### config.mk
export PLATFORM = ihp-sg13g2
export DESIGN_NAME = seg7_scan_display
export DESIGN_NICKNAME = d
export VERILOG_FILES = /design/src/rtl/seg7_pkg.sv /design/src/rtl/hex_to_seg7.sv /design/src/rtl/seg7_scan_display.sv
export SDC_FILE = /design/constraint.sdc
export NUM_CORES = 1
export LEC_CHECK = 0
export BUFFER_PORTS_ARGS = -buffer_cell sg13g2_buf_4
export CAP_MARGIN = 20
export CORE_MARGIN = 22
export CORE_UTILIZATION = 34
export DETAILED_ROUTE_END_ITERATION = 6
export PLACE_DENSITY = 0.59
export SLEW_MARGIN = 0
export SYNTH_ARGS = -nofsm -noshare
export SYNTH_HDL_FRONTEND = slang
export SYNTH_SLANG_ARGS = --single-unit
### constraint.sdc
create_clock -name BasysCLK -period 2.1 [get_ports BasysCLK]
set_input_delay 0.21 -clock BasysCLK [delete_from_list [all_inputs] [get_ports BasysCLK]]
set_output_delay 0.21 -clock BasysCLK [all_outputs]
set_load 0.1 [all_outputs]
### src/rtl/seg7_pkg.sv
// Shared constants for the multiplexed seven-segment scanner: digit count,
// active-low off codes and the hex-to-segment table (bit 0 = a .. bit 6 = g).
package seg7_pkg;

  localparam int NUM_DIGITS = 4;

  localparam logic [6:0] SEG_OFF = 7'b1111111;
  localparam logic [3:0] AN_OFF  = 4'b1111;

  // Active-low patterns; lowercase b and d keep them distinct from 8 and 0.
  localparam logic [6:0] SEG_LUT [16] = '{
    7'b1000000,  // 0
    7'b1111001,  // 1
    7'b0100100,  // 2
    7'b0110000,  // 3
    7'b0011001,  // 4
    7'b0010010,  // 5
    7'b0000010,  // 6
    7'b1111000,  // 7
    7'b0000000,  // 8
    7'b0010000,  // 9
    7'b0001000,  // A
    7'b0000011,  // b
    7'b1000110,  // C
    7'b0100001,  // d
    7'b0000110,  // E
    7'b0001110   // F
  };

  function automatic logic [6:0] seg_of(input logic [3:0] nib);
    return SEG_LUT[nib];
  endfunction

endpackage

### src/rtl/hex_to_seg7.sv
// Combinational 4-bit hex to active-low 7-segment decoder.
module hex_to_seg7
  import seg7_pkg::*;
(
  input  logic [3:0] i_nib,
  output logic [6:0] o_seg
);

  assign o_seg = seg_of(i_nib);

endmodule

### src/rtl/seg7_scan_display.sv
// 4-digit multiplexed seven-segment scanner with frame-aligned value updates.
// Optional leading-zero blanking is built when SEG_LZ_BLANK_EN is defined.
module seg7_scan_display
  import seg7_pkg::*;
#(
  parameter int REFRESH_DIV = 100000
) (
  input  logic        BasysCLK,
  input  logic        Reset,
  input  logic        Load,
  input  logic [15:0] Data,
  input  logic [3:0]  Dp,
  output logic [3:0]  AN,
  output logic [6:0]  SEG,
  output logic        DP,
  output logic        FrameDone
);

  localparam int              CW      = $clog2(REFRESH_DIV);
  localparam logic [CW-1:0]   CNT_MAX = CW'(REFRESH_DIV - 1);
  localparam logic [1:0]      DIG_MAX = 2'(NUM_DIGITS - 1);

  logic [CW-1:0] r_cnt;
  logic [1:0]    r_digit;
  logic [15:0]   r_shown_data;
  logic [3:0]    r_shown_dp;
  logic [15:0]   r_pend_data;
  logic [3:0]    r_pend_dp;
  logic          r_pend_valid;
  logic          r_wrap;

  logic [3:0]    r_an;
  logic [6:0]    r_seg;
  logic          r_dp;
  logic          r_fd;

  logic          w_tick;
  logic          w_wrap;
  logic [3:0]    w_nib;
  logic          w_dp_lit;
  logic [6:0]    w_seg;
  logic          w_seg_blank;
  logic          w_an_blank;

  assign w_tick   = (r_cnt == CNT_MAX);
  assign w_wrap   = w_tick && (r_digit == DIG_MAX);
  assign w_nib    = r_shown_data[{r_digit, 2'b00} +: 4];
  assign w_dp_lit = r_shown_dp[r_digit];

  hex_to_seg7 u_dec (
    .i_nib (w_nib),
    .o_seg (w_seg)
  );

`ifdef SEG_LZ_BLANK_EN
  // w_lz[i]: nibble i and all higher nibbles are zero; w_dpz[i]: same for dp bits.
  logic [3:0] w_lz;
  logic [3:0] w_dpz;

  always_comb begin
    w_lz  = 4'b0000;
    w_dpz = 4'b0000;
    w_lz[3]  = (r_shown_data[15:12] == 4'h0);
    w_dpz[3] = ~r_shown_dp[3];
    for (int i = 2; i >= 1; i--) begin
      w_lz[i]  = w_lz[i+1] && (r_shown_data[4*i +: 4] == 4'h0);
      w_dpz[i] = w_dpz[i+1] && ~r_shown_dp[i];
    end
  end

  assign w_seg_blank = w_lz[r_digit];
  assign w_an_blank  = w_lz[r_digit] && w_dpz[r_digit];
`else
  assign w_seg_blank = 1'b0;
  assign w_an_blank  = 1'b0;
`endif

  // Divider, digit counter and the pending/shown shadow pair.
  always_ff @(posedge BasysCLK) begin
    if (Reset) begin
      r_cnt        <= '0;
      r_digit      <= 2'd0;
      r_shown_data <= 16'h0000;
      r_shown_dp   <= 4'h0;
      r_pend_data  <= 16'h0000;
      r_pend_dp    <= 4'h0;
      r_pend_valid <= 1'b0;
      r_wrap       <= 1'b0;
    end else begin
      r_wrap <= w_wrap;
      if (w_tick) begin
        r_cnt   <= '0;
        r_digit <= r_digit + 2'd1;
      end else begin
        r_cnt <= r_cnt + 1'b1;
      end

      if (w_wrap) begin
        r_pend_valid <= 1'b0;
        if (Load) begin
          r_shown_data <= Data;
          r_shown_dp   <= Dp;
        end else if (r_pend_valid) begin
          r_shown_data <= r_pend_data;
          r_shown_dp   <= r_pend_dp;
        end
      end else if (Load) begin
        r_pend_data  <= Data;
        r_pend_dp    <= Dp;
        r_pend_valid <= 1'b1;
      end
    end
  end

  // Output stage lags state by one cycle; FrameDone lines up with digit 0.
  always_ff @(posedge BasysCLK) begin
    if (Reset) begin
      r_an  <= AN_OFF;
      r_seg <= SEG_OFF;
      r_dp  <= 1'b1;
      r_fd  <= 1'b0;
    end else begin
      r_an  <= w_an_blank  ? AN_OFF  : ~(4'b0001 << r_digit);
      r_seg <= w_seg_blank ? SEG_OFF : w_seg;
      r_dp  <= w_an_blank  ? 1'b1    : ~w_dp_lit;
      r_fd  <= r_wrap;
    end
  end

  assign AN        = r_an;
  assign SEG       = r_seg;
  assign DP        = r_dp;
  assign FrameDone = r_fd;

endmodule
# Word-level counts from Yosys, hierarchy flattened
# Memories as Yosys holds them, arrays and structs flattened. A register that Yosys moved wholly into a read port is not among the register bits.
# Index checks and enable logic that the tools add are counted.
# word_totals
ff_bits	67
romBits	112
in_bits	23
out_inout_bits	13
elab_cells	35
mem_count	1
# op_classes
addsub	2
order_cmp	1
n_eq_ne	2
n_shift	2
muxes	6
n_bitwise	4
reduce_logical	6
# memory_table
memory	depth	width	rd	rd_ports_with_merged_regs	wr	line_no	rtl
(no name shown)	16	7	1	1	0	seg7_pkg.sv:31	return SEG_LUT[nib];
# ops
cell	count
two-way mux 16 bit	2
adder 17 x 1 -> 17 bit, second input constant	1
equality test 17 bit, second input constant	1
variable part select 16 x 5 -> 4 bit	1
two-way mux 4 bit	2
NOT 4 -> 5 bit	1
NOT 4 bit	1
AND reduction 2 bit	2
OR reduction 2 bit	2
<< shifter 1 x 2 -> 4 bit, first input constant	1
less-than comparator 2 x 3 -> 1 bit, second input constant	1
adder 2 x 1 -> 2 bit, second input constant	1
binary-select mux 1 bit (select 2 bit)	1
equality test 2 bit, second input constant	1
NOT 1 bit	2
nonzero test 2 bit	1
logical AND 1 bit	1
two-way mux 1 bit	1

# Depth between registers and ports, before layout
# Gate-level depths: netlist of the first run.
# depth
ltp_word	4
depth_mapped	7

# By module
# Synthesis of the first run repeated with hierarchy kept, for this count alone.
# hier_totals
hier_cells	406
area_unflattened_um2	7259.3
# by_module_without_submodules
module	n_inst	cells_each	area_per_inst_um2
seg7_scan_display	1	367	6816.7
hex_to_seg7	1	39	442.6

# Least setup slack after synthesis of the first run
# Ideal clock, no wire load.
# synth_path
kind	flip-flop to flip-flop
from	register r_cnt[1]
to	register r_shown_data[12]
setup_time_ns	0.128
arrival_ns	1.147
t_required_ns	1.972
path_slack_ns	0.825
stages_incl_launch_ff	7
path_buffers	1
path_cell_list	dfrbpq_1 and4_1 nand4_1 nor4_2 buf_8 nor2_1 nor3_2
# synth_via
elab_chain_cells	3
# synth_lines
element	line_no	rtl
start: declaration	seg7_scan_display.sv:23	logic [CW-1:0] r_cnt;
start signal: assignment	seg7_scan_display.sv:95	r_cnt <= r_cnt + 1'b1;
equality test 17 bit	seg7_scan_display.sv:45	assign w_tick = (r_cnt == CNT_MAX);
logical AND 1 bit	seg7_scan_display.sv:46	assign w_wrap = w_tick && (r_digit == DIG_MAX);
AND reduction 2 bit (no line)	-	
end signal: assignment	seg7_scan_display.sv:101	r_shown_data <= Data;
end signal: assignment	seg7_scan_display.sv:104	r_shown_data <= r_pend_data;
end: declaration	seg7_scan_display.sv:25	logic [15:0] r_shown_data;
# Every way passes these cells.
# A chain may end at the register's enable or synchronous reset.

# Final worst setup path of the first run
# layout_path
from	register r_cnt[0]
to	register r_shown_data[7]
# The elaborated chain is that of the path after synthesis.

==> flow_summary.json, run 1 <==
{
  "status": "finished with violations",
  "failed_checks": "fanout limit",
  "wl_per_cell_um": 21.1,
  "synth.distinct_cells": 30,
  "drt_iter0_drc": 74,
  "startpoint_type": "flop",
  "cts_setup_buffers": 0,
  "grt_pass1_vias": 2904,
  "worst_pin_slew_ns": 0.368,
  "ioPinCount": 36,
  "htree_levels": 4,
  "cp.required_ns": 2.26,
  "reg2reg_slack_ns": 0.45,
  "drive_gt1_frac": 0.149,
  "critPathArrivalTime_ns": 1.81,
  "nFillCells": 1188,
  "die_h_um": 187,
  "die_area_um2": 35000,
  "critPathMaxStageDelay_ns": 0.39,
  "dp_hpwl_um": 8130,
  "cts_tree": "done",
  "fin_ws_ns": 0.454,
  "diodes": 0,
  "metal3_length_um": 4900,
  "setup_tns_ns": 0,
  "crit_slowest_cell": "nor4_2",
  "synthToLayoutAreaGrowth_pct": 26.1,
  "ys_ff_latch": 74,
  "powerDensity_nw_per_um2": 427,
  "place.gp.congestion": 0.481,
  "grt_usage": 0.0453,
  "crit_end": "r_shown_data[7]",
  "cp_cell_sequence": "and4_1 > nand4_1 > nor4_2 > buf_1 > nor2_1 > nor3_2",
  "drv_cap": 0,
  "netlist_area_um2": 6950,
  "max_freq_ghz": 0.608,
  "num_rows": 37,
  "final-seq-area_um2": 3630,
  "portBuffers": 35,
  "crit_type": "flop to flop",
  "ctsLongestPathBuffers": 2,
  "drtPass1Iterations": 4,
  "synth_seq_area_share": 0.522,
  "slew_headroom": 0.853,
  "critPathLaunch": "r_cnt[0]",
  "viasPerCell": 5.17,
  "cp_num_buf_inv": 1,
  "core_um2": 19900,
  "path_max_fanout": 8,
  "period_needed_ns": 1.65,
  "drv_slew": 0,
  "path_depth": 6,
  "wl_metal4_um": 44,
  "drt-total-wl_um": 10700,
  "r2r-end": "r_shown_data[7]",
  "overflow": 0,
  "wl_metal2_um": 5700,
  "antenna_found_initial": 0,
  "cts_buffers": 17,
  "syn_area_per_cell_um2": 19.1,
  "worstSetupEndpointType": "flop",
  "syn_inst": 364,
  "nNetsFinal": 523,
  "die_w_um": 187,
  "fin_skew_ns": 0.00745,
  "path_clk_slew_ns": 0.03,
  "r2r-start": "r_cnt[0]",
  "min_period_over_period": 0.784,
  "rsz0062_at_grt": "no",
  "vias": 2604,
  "power_mw": 3.74,
  "multi_input_comb_area_um2": 3050,
  "vdd_drop_max_mv": 6.35,
  "post_cts_resized": 0,
  "final-hold-violation-count": 0,
  "antenna_left": 0,
  "ys_warn_count": 1,
  "clkLatencyLatePin_ns": 0.29,
  "p_leak_nw": 749,
  "cts_sinks": 74,
  "start_util": 0.349,
  "grt_start_max_net_pins": 17,
  "crit_family": "simple AND/OR/NAND/NOR gates",
  "finalSetupViolCount": 0,
  "grt_pass1_wl_um": 17500,
  "tap-cell-count": 0,
  "cts_root_buf": "buf_8",
  "cts-hold-fix-buffers": 0,
  "hold_slack_ns": 0.185,
  "drc": 0,
  "r2r_cells": 6,
  "drv_fanout": 1,
  "min_path_type": "input port to flop",
  "dp_slack_ns": 0.455
}
==> cell usage after synthesis, drive strengths merged <==
cell / number / area (um2)
a21oi: 9 / 81.6
a221oi: 1 / 14.5
a22oi: 1 / 10.8
and2: 5 / 45.4
and4: 3 / 43.5
buf: 23 / 236
dfrbpq: 74 / 3630
inv: 5 / 27.2
mux2: 40 / 726
mux4: 5 / 191
nand2: 10 / 72.6
nand2b: 2 / 18.1
nand3: 6 / 54.4
nand3b: 2 / 25.4
nand4: 5 / 54.4
nor2: 70 / 508
nor2b: 47 / 426
nor3: 26 / 388
nor4: 3 / 54.4
o21ai: 5 / 45.4
or2: 2 / 18.1
or4: 1 / 14.5
tiehi: 1 / 7.26
xnor2: 7 / 102
xor2: 11 / 160
==> worst register-to-register path: stages (launching register included) <==
cell	delay [ns]
dfrbpq_1	0.23
and4_1	0.20
nand4_1	0.29
nor4_2	0.39
buf_1	0.24
nor2_1	0.09
nor3_2	0.09
==> stage by stage <==
step / area, um2 / utilization / instances
after floorplan: 7480 / - / 437
after global placement: 7980 / 0.400 / 481
after detailed placement: 7980 / 0.400 / 481
after CTS: 8770 / 0.440 / 504
after global routing: 8770 / 0.440 / 504
final: 8770 / 0.440 / 504
==> cells by family after synthesis <==
logic type             count (synthesis)  share of synthesized area
AO/OA/AOI/OAI                         16                     0.0219
other                                  1                    0.00104
buffers and inverters                 28                     0.0379
flip-flops                            74                      0.522
XOR/XNOR                              18                     0.0376
multiplexers                          45                      0.132
AND/OR/NAND/NOR                      182                      0.248
==> where the power goes <==
group	internal (mW)	switching, mW
logic	0.0891	0.0938
clock network	1.15	0.469
registers	1.93	0.0107
==> placed cells by master (no fill, tap or decap) <==
master / instances
nor3_2: 21
buf_1: 32
mux4_1: 5
nor2_1: 70
buf_16: 16
nand3b_1: 2
and4_1: 3
buf_8: 1
mux2_1: 40
nor4_1: 1
inv_1: 11
a22oi_1: 1
xor2_1: 11
nand2_1: 10
a221oi_1: 1
or4_1: 1
dfrbpq_1: 74
nand4_1: 5
xnor2_1: 7
or2_1: 2
o21ai_1: 5
a21oi_1: 9
tiehi: 74
nand2b_1: 2
nor4_2: 2
nand3_1: 6
buf_4: 35
and2_1: 5
nor2b_1: 47
nor3_1: 5
==> sequential cells by signal, summed over array words and instances, names as in the netlist <==
name and flops:
r_pend_valid 1, SEG 7, r_cnt 17, r_pend_dp 4, AN 4, r_digit 2, r_shown_data 16, DP 1
r_wrap 1, FrameDone 1, r_pend_data 16, r_shown_dp 4
==> per-layer routing <==
layer,track usage,up-vias,share of wire
Metal3,0.0755,14,0.46
Metal1,-,1486,-
Metal2,0.109,1104,0.54
Metal4,0,0,0.0041
Metal5,0,-,0
==> area by class of cell <==
class	instances	area share
Clock buffer	17	0.0855
Multi-Input combinational cell	261	0.348
Inverter	5	0.00310
Tie cell	74	0.0613
Clock inverter	6	0.00373
Sequential cell	74	0.414
Timing Repair Buffer	67	0.0845
==> worst min path at each step <==
stage	startpoint	endpoint	slack (ns)	cells past startpoint
after floorplan	r_wrap	FrameDone	0.25	1
after global placement	r_wrap	FrameDone	0.25	1
after detailed placement	r_wrap	FrameDone	0.25	1
after CTS	Data[7]	r_pend_data[7]	0.17	3
after global routing	Data[7]	r_pend_data[7]	0.17	3
final	Data[7]	r_pend_data[7]	0.18	3
Note: power is estimated with default switching activity, not from simulation.
==> run 2, diff against run 1 <==
clock period = 1.65 ns   (was 2.1 ns; I/O delays follow)
==> flow_summary.json, run 2 (same netlist as run 1, synthesis figures left out) <==
{
  "reg2reg_slack_ns": 0.11,
  "drc": 0,
  "status": "finished with violations",
  "critPathArrivalTime_ns": 1.71,
  "drv_cap": 0,
  "cts_root_buf": "buf_8",
  "power_mw": 4.76,
  "final-hold-violation-count": 0,
  "fin_skew_ns": 0.00447,
  "synthToLayoutAreaGrowth_pct": 27.1,
  "wl_metal4_um": 24,
  "min-delay-start": "Reset",
  "worst_pin_slew_ns": 0.409,
  "antenna_left": 0,
  "antenna_found_initial": 0,
  "tap-cell-count": 0,
  "setup_tns_ns": 0,
  "core_um2": 19900,
  "vdd_drop_max_mv": 6.75,
  "cp.required_ns": 1.82,
  "hold_end": "r_cnt[12]",
  "rsz0062_at_grt": "no",
  "largest_register_ffs": 17,
  "wl_per_cell_um": 21.0,
  "grt_usage": 0.0457,
  "cts_sinks": 74,
  "metal3_length_um": 4850,
  "path_max_fanout": 8,
  "dp_hpwl_um": 8230,
  "slew_headroom": 0.837,
  "r2r-start": "r_cnt[0]",
  "failed_checks": "fanout limit",
  "drv_fanout": 1,
  "num_rows": 37,
  "crit_type": "flop to flop",
  "r2r_cells": 6,
  "cts_buffers": 17,
  "die_area_um2": 35000,
  "start_util": 0.349,
  "drtPass1Iterations": 4,
  "whs_path_depth": 2,
  "mostFrequentLayoutCells": "dfrbpq_1 (74), tiehi (74), nor2_1 (70)",
  "grt_start_max_net_pins": 17,
  "clkLatencyLatePin_ns": 0.29,
  "biggestRegsByFlops": "r_cnt x17, r_pend_data x16, r_shown_data x16",
  "largest-register": "r_cnt",
  "drv_slew": 0,
  "drive_gt1_frac": 0.163,
  "ctsLongestPathBuffers": 2,
  "r2r-end": "r_shown_data[6]",
  "nNetsFinal": 529,
  "powerDensity_nw_per_um2": 539,
  "wl_metal2_um": 5860,
  "grt_pass1_vias": 2963,
  "finalSetupViolCount": 0,
  "cts-hold-fix-buffers": 0,
  "drt_iter0_drc": 101,
  "cts_tree": "done",
  "grt_pass1_wl_um": 17700,
  "ioPinCount": 36,
  "max_freq_ghz": 0.648,
  "p_leak_nw": 744,
  "min_path_type": "input port to flop",
  "post_cts_resized": 0,
  "cts_setup_buffers": 0,
  "path_clk_slew_ns": 0.03,
  "place.gp.congestion": 0.480,
  "worstSetupEndpointType": "flop",
  "die_h_um": 187,
  "portBuffers": 35,
  "viasPerCell": 5.19,
  "diodes": 0,
  "vias": 2646,
  "die_w_um": 187,
  "drt-total-wl_um": 10700,
  "period_needed_ns": 1.54,
  "startpoint_type": "flop",
  "overflow": 0,
  "min_period_over_period": 0.935,
  "htree_levels": 4
}
[run 2: changes by cell type in the layout (fill, tap and decap cells not counted), sizes merged]
| cell | change |
|---|---|
| buf | +6 |
[run 2: per-layer routing]
metal	track usage	share of wire	vias up
Metal3	0.0757	0.45	10
Metal5	0	0	-
Metal2	0.111	0.55	1135
Metal4	0	0.0022	0
Metal1	-	-	1501
[run 2: worst max path at each step]
stage                   from          endpoint  slack, ns  cells after the start
floorplan           r_cnt[1]  r_shown_data[12]       0.38                      6
global placement    r_cnt[0]   r_shown_data[6]       0.17                      6
detailed placement  r_cnt[0]   r_shown_data[4]       0.12                      6
CTS                 r_cnt[0]   r_shown_data[4]       0.09                      6
global route        r_cnt[0]   r_shown_data[6]       0.02                      6
finish              r_cnt[0]   r_shown_data[6]       0.11                      6
[run 2: report_power, final]
group          internal (mW)  switching, mW
clock                   1.46          0.600
sequential              2.46         0.0138
combinational          0.116          0.120
[run 2: critical path, cell delays in order (launching register included)]
cell and delay, ns:
dfrbpq_1 0.23, and4_1 0.20, nand4_1 0.28, or4_1 0.38, buf_2 0.16, nor2_1 0.11, nor3_2 0.05
[run 2: final cells by class]
class                      instances  area, um2
fill                            1194      11100
sequential                        74       3630
multi-input combinational        261       3050
timing repair buffer              73        809
clock buffer                      17        749
tie                               74        537
clock inverter                     6       32.7
inverter                           5       27.2
[run 2: stage by stage]
| stage | cell area, um2 | hold slack, ns | worst slack, ns | std cells | util |
|---|---|---|---|---|---|
| floorplan | 7480 | 0.246 | 0.375 | 437 | - |
| global route | 8830 | 0.0303 | 0.0244 | 510 | 0.443 |
| finish | 8830 | 0.0423 | 0.108 | 510 | 0.443 |
| CTS | 8810 | 0.0270 | 0.0864 | 507 | 0.442 |
| global placement | 8030 | 0.255 | 0.169 | 484 | 0.403 |
| detailed placement | 8030 | 0.255 | 0.118 | 484 | 0.403 |
==> run 3, diff against run 2 <==
ABC_AREA = 1   (was not set)
PLACE_DENSITY = 0.6   (was 0.59)
==> flow_summary.json, run 3 <==
{
  "crit_family": "simple AND/OR/NAND/NOR gates",
  "grt_start_max_net_pins": 17,
  "path_clk_slew_ns": 0.03,
  "final-seq-area_um2": 3630,
  "final-hold-violation-count": 0,
  "antenna_found_initial": 0,
  "syn_inst": 392,
  "drtPass1Iterations": 4,
  "vias": 2811,
  "drt-total-wl_um": 10600,
  "drt_iter0_drc": 68,
  "slew_headroom": 0.889,
  "setup_tns_ns": 0,
  "synth.top_cell.area_share": 0.582,
  "die_w_um": 179,
  "cts_root_buf": "buf_4",
  "die_area_um2": 32200,
  "nFillCells": 1122,
  "place.gp.congestion": 0.510,
  "netlist_area_um2": 6230,
  "vdd_drop_max_mv": 3.72,
  "startpoint_type": "flop",
  "portBuffers": 35,
  "drv_fanout": 1,
  "drive_gt1_frac": 0.131,
  "diodes": 0,
  "synth_largest_area_cell": "dfrbpq_1",
  "cp_num_buf_inv": 1,
  "htree_levels": 4,
  "biggestRegsByFlops": "r_cnt x17, r_pend_data x16, r_shown_data x16",
  "wl_per_cell_um": 19.5,
  "synth-main-ff-cell": "dfrbpq_1",
  "largest-register": "r_cnt",
  "synth_most_common_cell": "dfrbpq_1",
  "overflow": 0,
  "finalSetupViolCount": 0,
  "num_rows": 35,
  "synth_commonest_cells": "dfrbpq_1 (74), a21oi_1 (64), nor2_1 (51)",
  "largest_register_ffs": 17,
  "viasPerCell": 5.17,
  "ctsLongestPathBuffers": 2,
  "synth.distinct_cells": 21,
  "multi_input_comb_area_um2": 2190,
  "crit_type": "flop to flop",
  "cts_sinks": 74,
  "min_period_over_period": 0.933,
  "fin_ws_ns": 0.110,
  "drv_slew": 0,
  "core_um2": 17800,
  "drc": 0,
  "antenna_left": 0,
  "failed_checks": "fanout limit",
  "ys_ff_latch": 74,
  "die_h_um": 179,
  "max_freq_ghz": 0.650,
  "mostFrequentLayoutCells": "tiehi (74), dfrbpq_1 (72), a21oi_1 (64)",
  "grt_pass1_vias": 2959,
  "cts_buffers": 17,
  "netlist_top_cells_area": "dfrbpq_1 (58%), a21oi_1 (9.3%), o21ai_1 (7.0%)",
  "grt_usage": 0.0490,
  "worstSetupEndpointType": "flop",
  "tap-cell-count": 0,
  "dp_hpwl_um": 8220,
  "period_needed_ns": 1.54,
  "cp_cell_sequence": "nand2_2 > nor3_2 > nand4_1 > nor3_2 > nand4_1 > nor3_2 > buf_1 > nand4_1 > nand2_1 > nor2b_2",
  "status": "finished with violations",
  "min_path_type": "input port to flop",
  "cp.required_ns": 1.88,
  "ys_warn_count": 1,
  "nNetsFinal": 563,
  "critPathArrivalTime_ns": 1.77,
  "crit_slowest_cell": "nand4_1",
  "drv_cap": 0,
  "mostFrequentLayoutCell": "tiehi",
  "critPathMaxStageDelay_ns": 0.21,
  "fin_skew_ns": 0.00650,
  "dp_slack_ns": 0.0904,
  "grt_pass1_wl_um": 17700,
  "cts_tree": "done",
  "synth_seq_area_share": 0.582,
  "powerDensity_nw_per_um2": 492,
  "worst_pin_slew_ns": 0.277,
  "ioPinCount": 36,
  "synthToLayoutAreaGrowth_pct": 26.7,
  "clkLatencyLatePin_ns": 0.34,
  "power_mw": 3.88,
  "path_max_fanout": 4,
  "start_util": 0.349,
  "p_leak_nw": 651,
  "syn_area_per_cell_um2": 15.9
}
run 3: cell count changes in the layout (fill, tap and decap cells not counted), sizes merged, moves of 7 or more:
| cell | before | now |
|---|---|---|
| nor2 | 70 | 51 |
| xnor2 | 7 | 0 |
| nand2 | 10 | 32 |
| o21ai | 5 | 48 |
| nor2b | 47 | 3 |
| a21oi | 9 | 64 |
| inv | 11 | 54 |
| mux2 | 40 | 0 |
| xor2 | 11 | 0 |
run 3: timing repair:
action / CTS / global route
endpoints found under the setup margin: 0 / 33
gates resized for setup: 0 / 11
hold buffers: 1 / 0
hold endpoints to repair: 3 / 0
setup buffers: 0 / 7
run 3: cells by family after synthesis:
logic type / share of synthesized area
flops: 0.582
compound gates: 0.178
simple gates: 0.173
other cells: 0.00116
buf+inv: 0.0670
run 3: worst min-delay path, cell delays in order:
cell and delay [ns]:
buf_4 0.06, o21ai_1 0.08, a21oi_1 0.03
run 3: final cells by class:
| cell class | count | share of cell area |
|---|---|---|
| Clock buffer | 17 | 0.0496 |
| Clock inverter | 6 | 0.00414 |
| Inverter | 48 | 0.0333 |
| Multi-Input combinational cell | 248 | 0.277 |
| Sequential cell | 74 | 0.460 |
| Tie cell | 74 | 0.0680 |
| Timing Repair Buffer | 77 | 0.108 |
run 3: metrics by stage:
stage	utilization	hold WS, ns	instances	instance area [um2]
2_1_floorplan	-	0.246	465	6760
3_3_place_gp	0.414	0.248	513	7380
3_5_place_dp	0.414	0.250	513	7380
4_1_cts	0.438	0.0238	537	7820
5_1_grt	0.443	0.0123	544	7900
6_report	0.443	0.0358	544	7900
run 3: final timing paths:
path | startpoint | endpoint | slack (ns) | cells after the start
min | Dp[1] | r_pend_dp[1] | 0.04 | 3
min reg2reg | r_wrap | FrameDone | 0.26 | 1
max reg2reg | r_cnt[0] | r_cnt[16] | 0.11 | 10
max | r_cnt[0] | r_cnt[16] | 0.11 | 10
run 3: where the power goes:
part | switching [mW] | internal [mW]
clock network | 0.480 | 0.741
registers | 0.00873 | 2.45
logic | 0.128 | 0.0685
run 3: per-layer routing:
metal / wire, um / global-route usage / vias to the layer above
Metal1: - / - / 1602
Metal2: 5780 / 0.119 / 1191
Metal3: 4760 / 0.0803 / 18
Metal4: 89 / 0.000862 / 0
Metal5: 0 / 0 / -
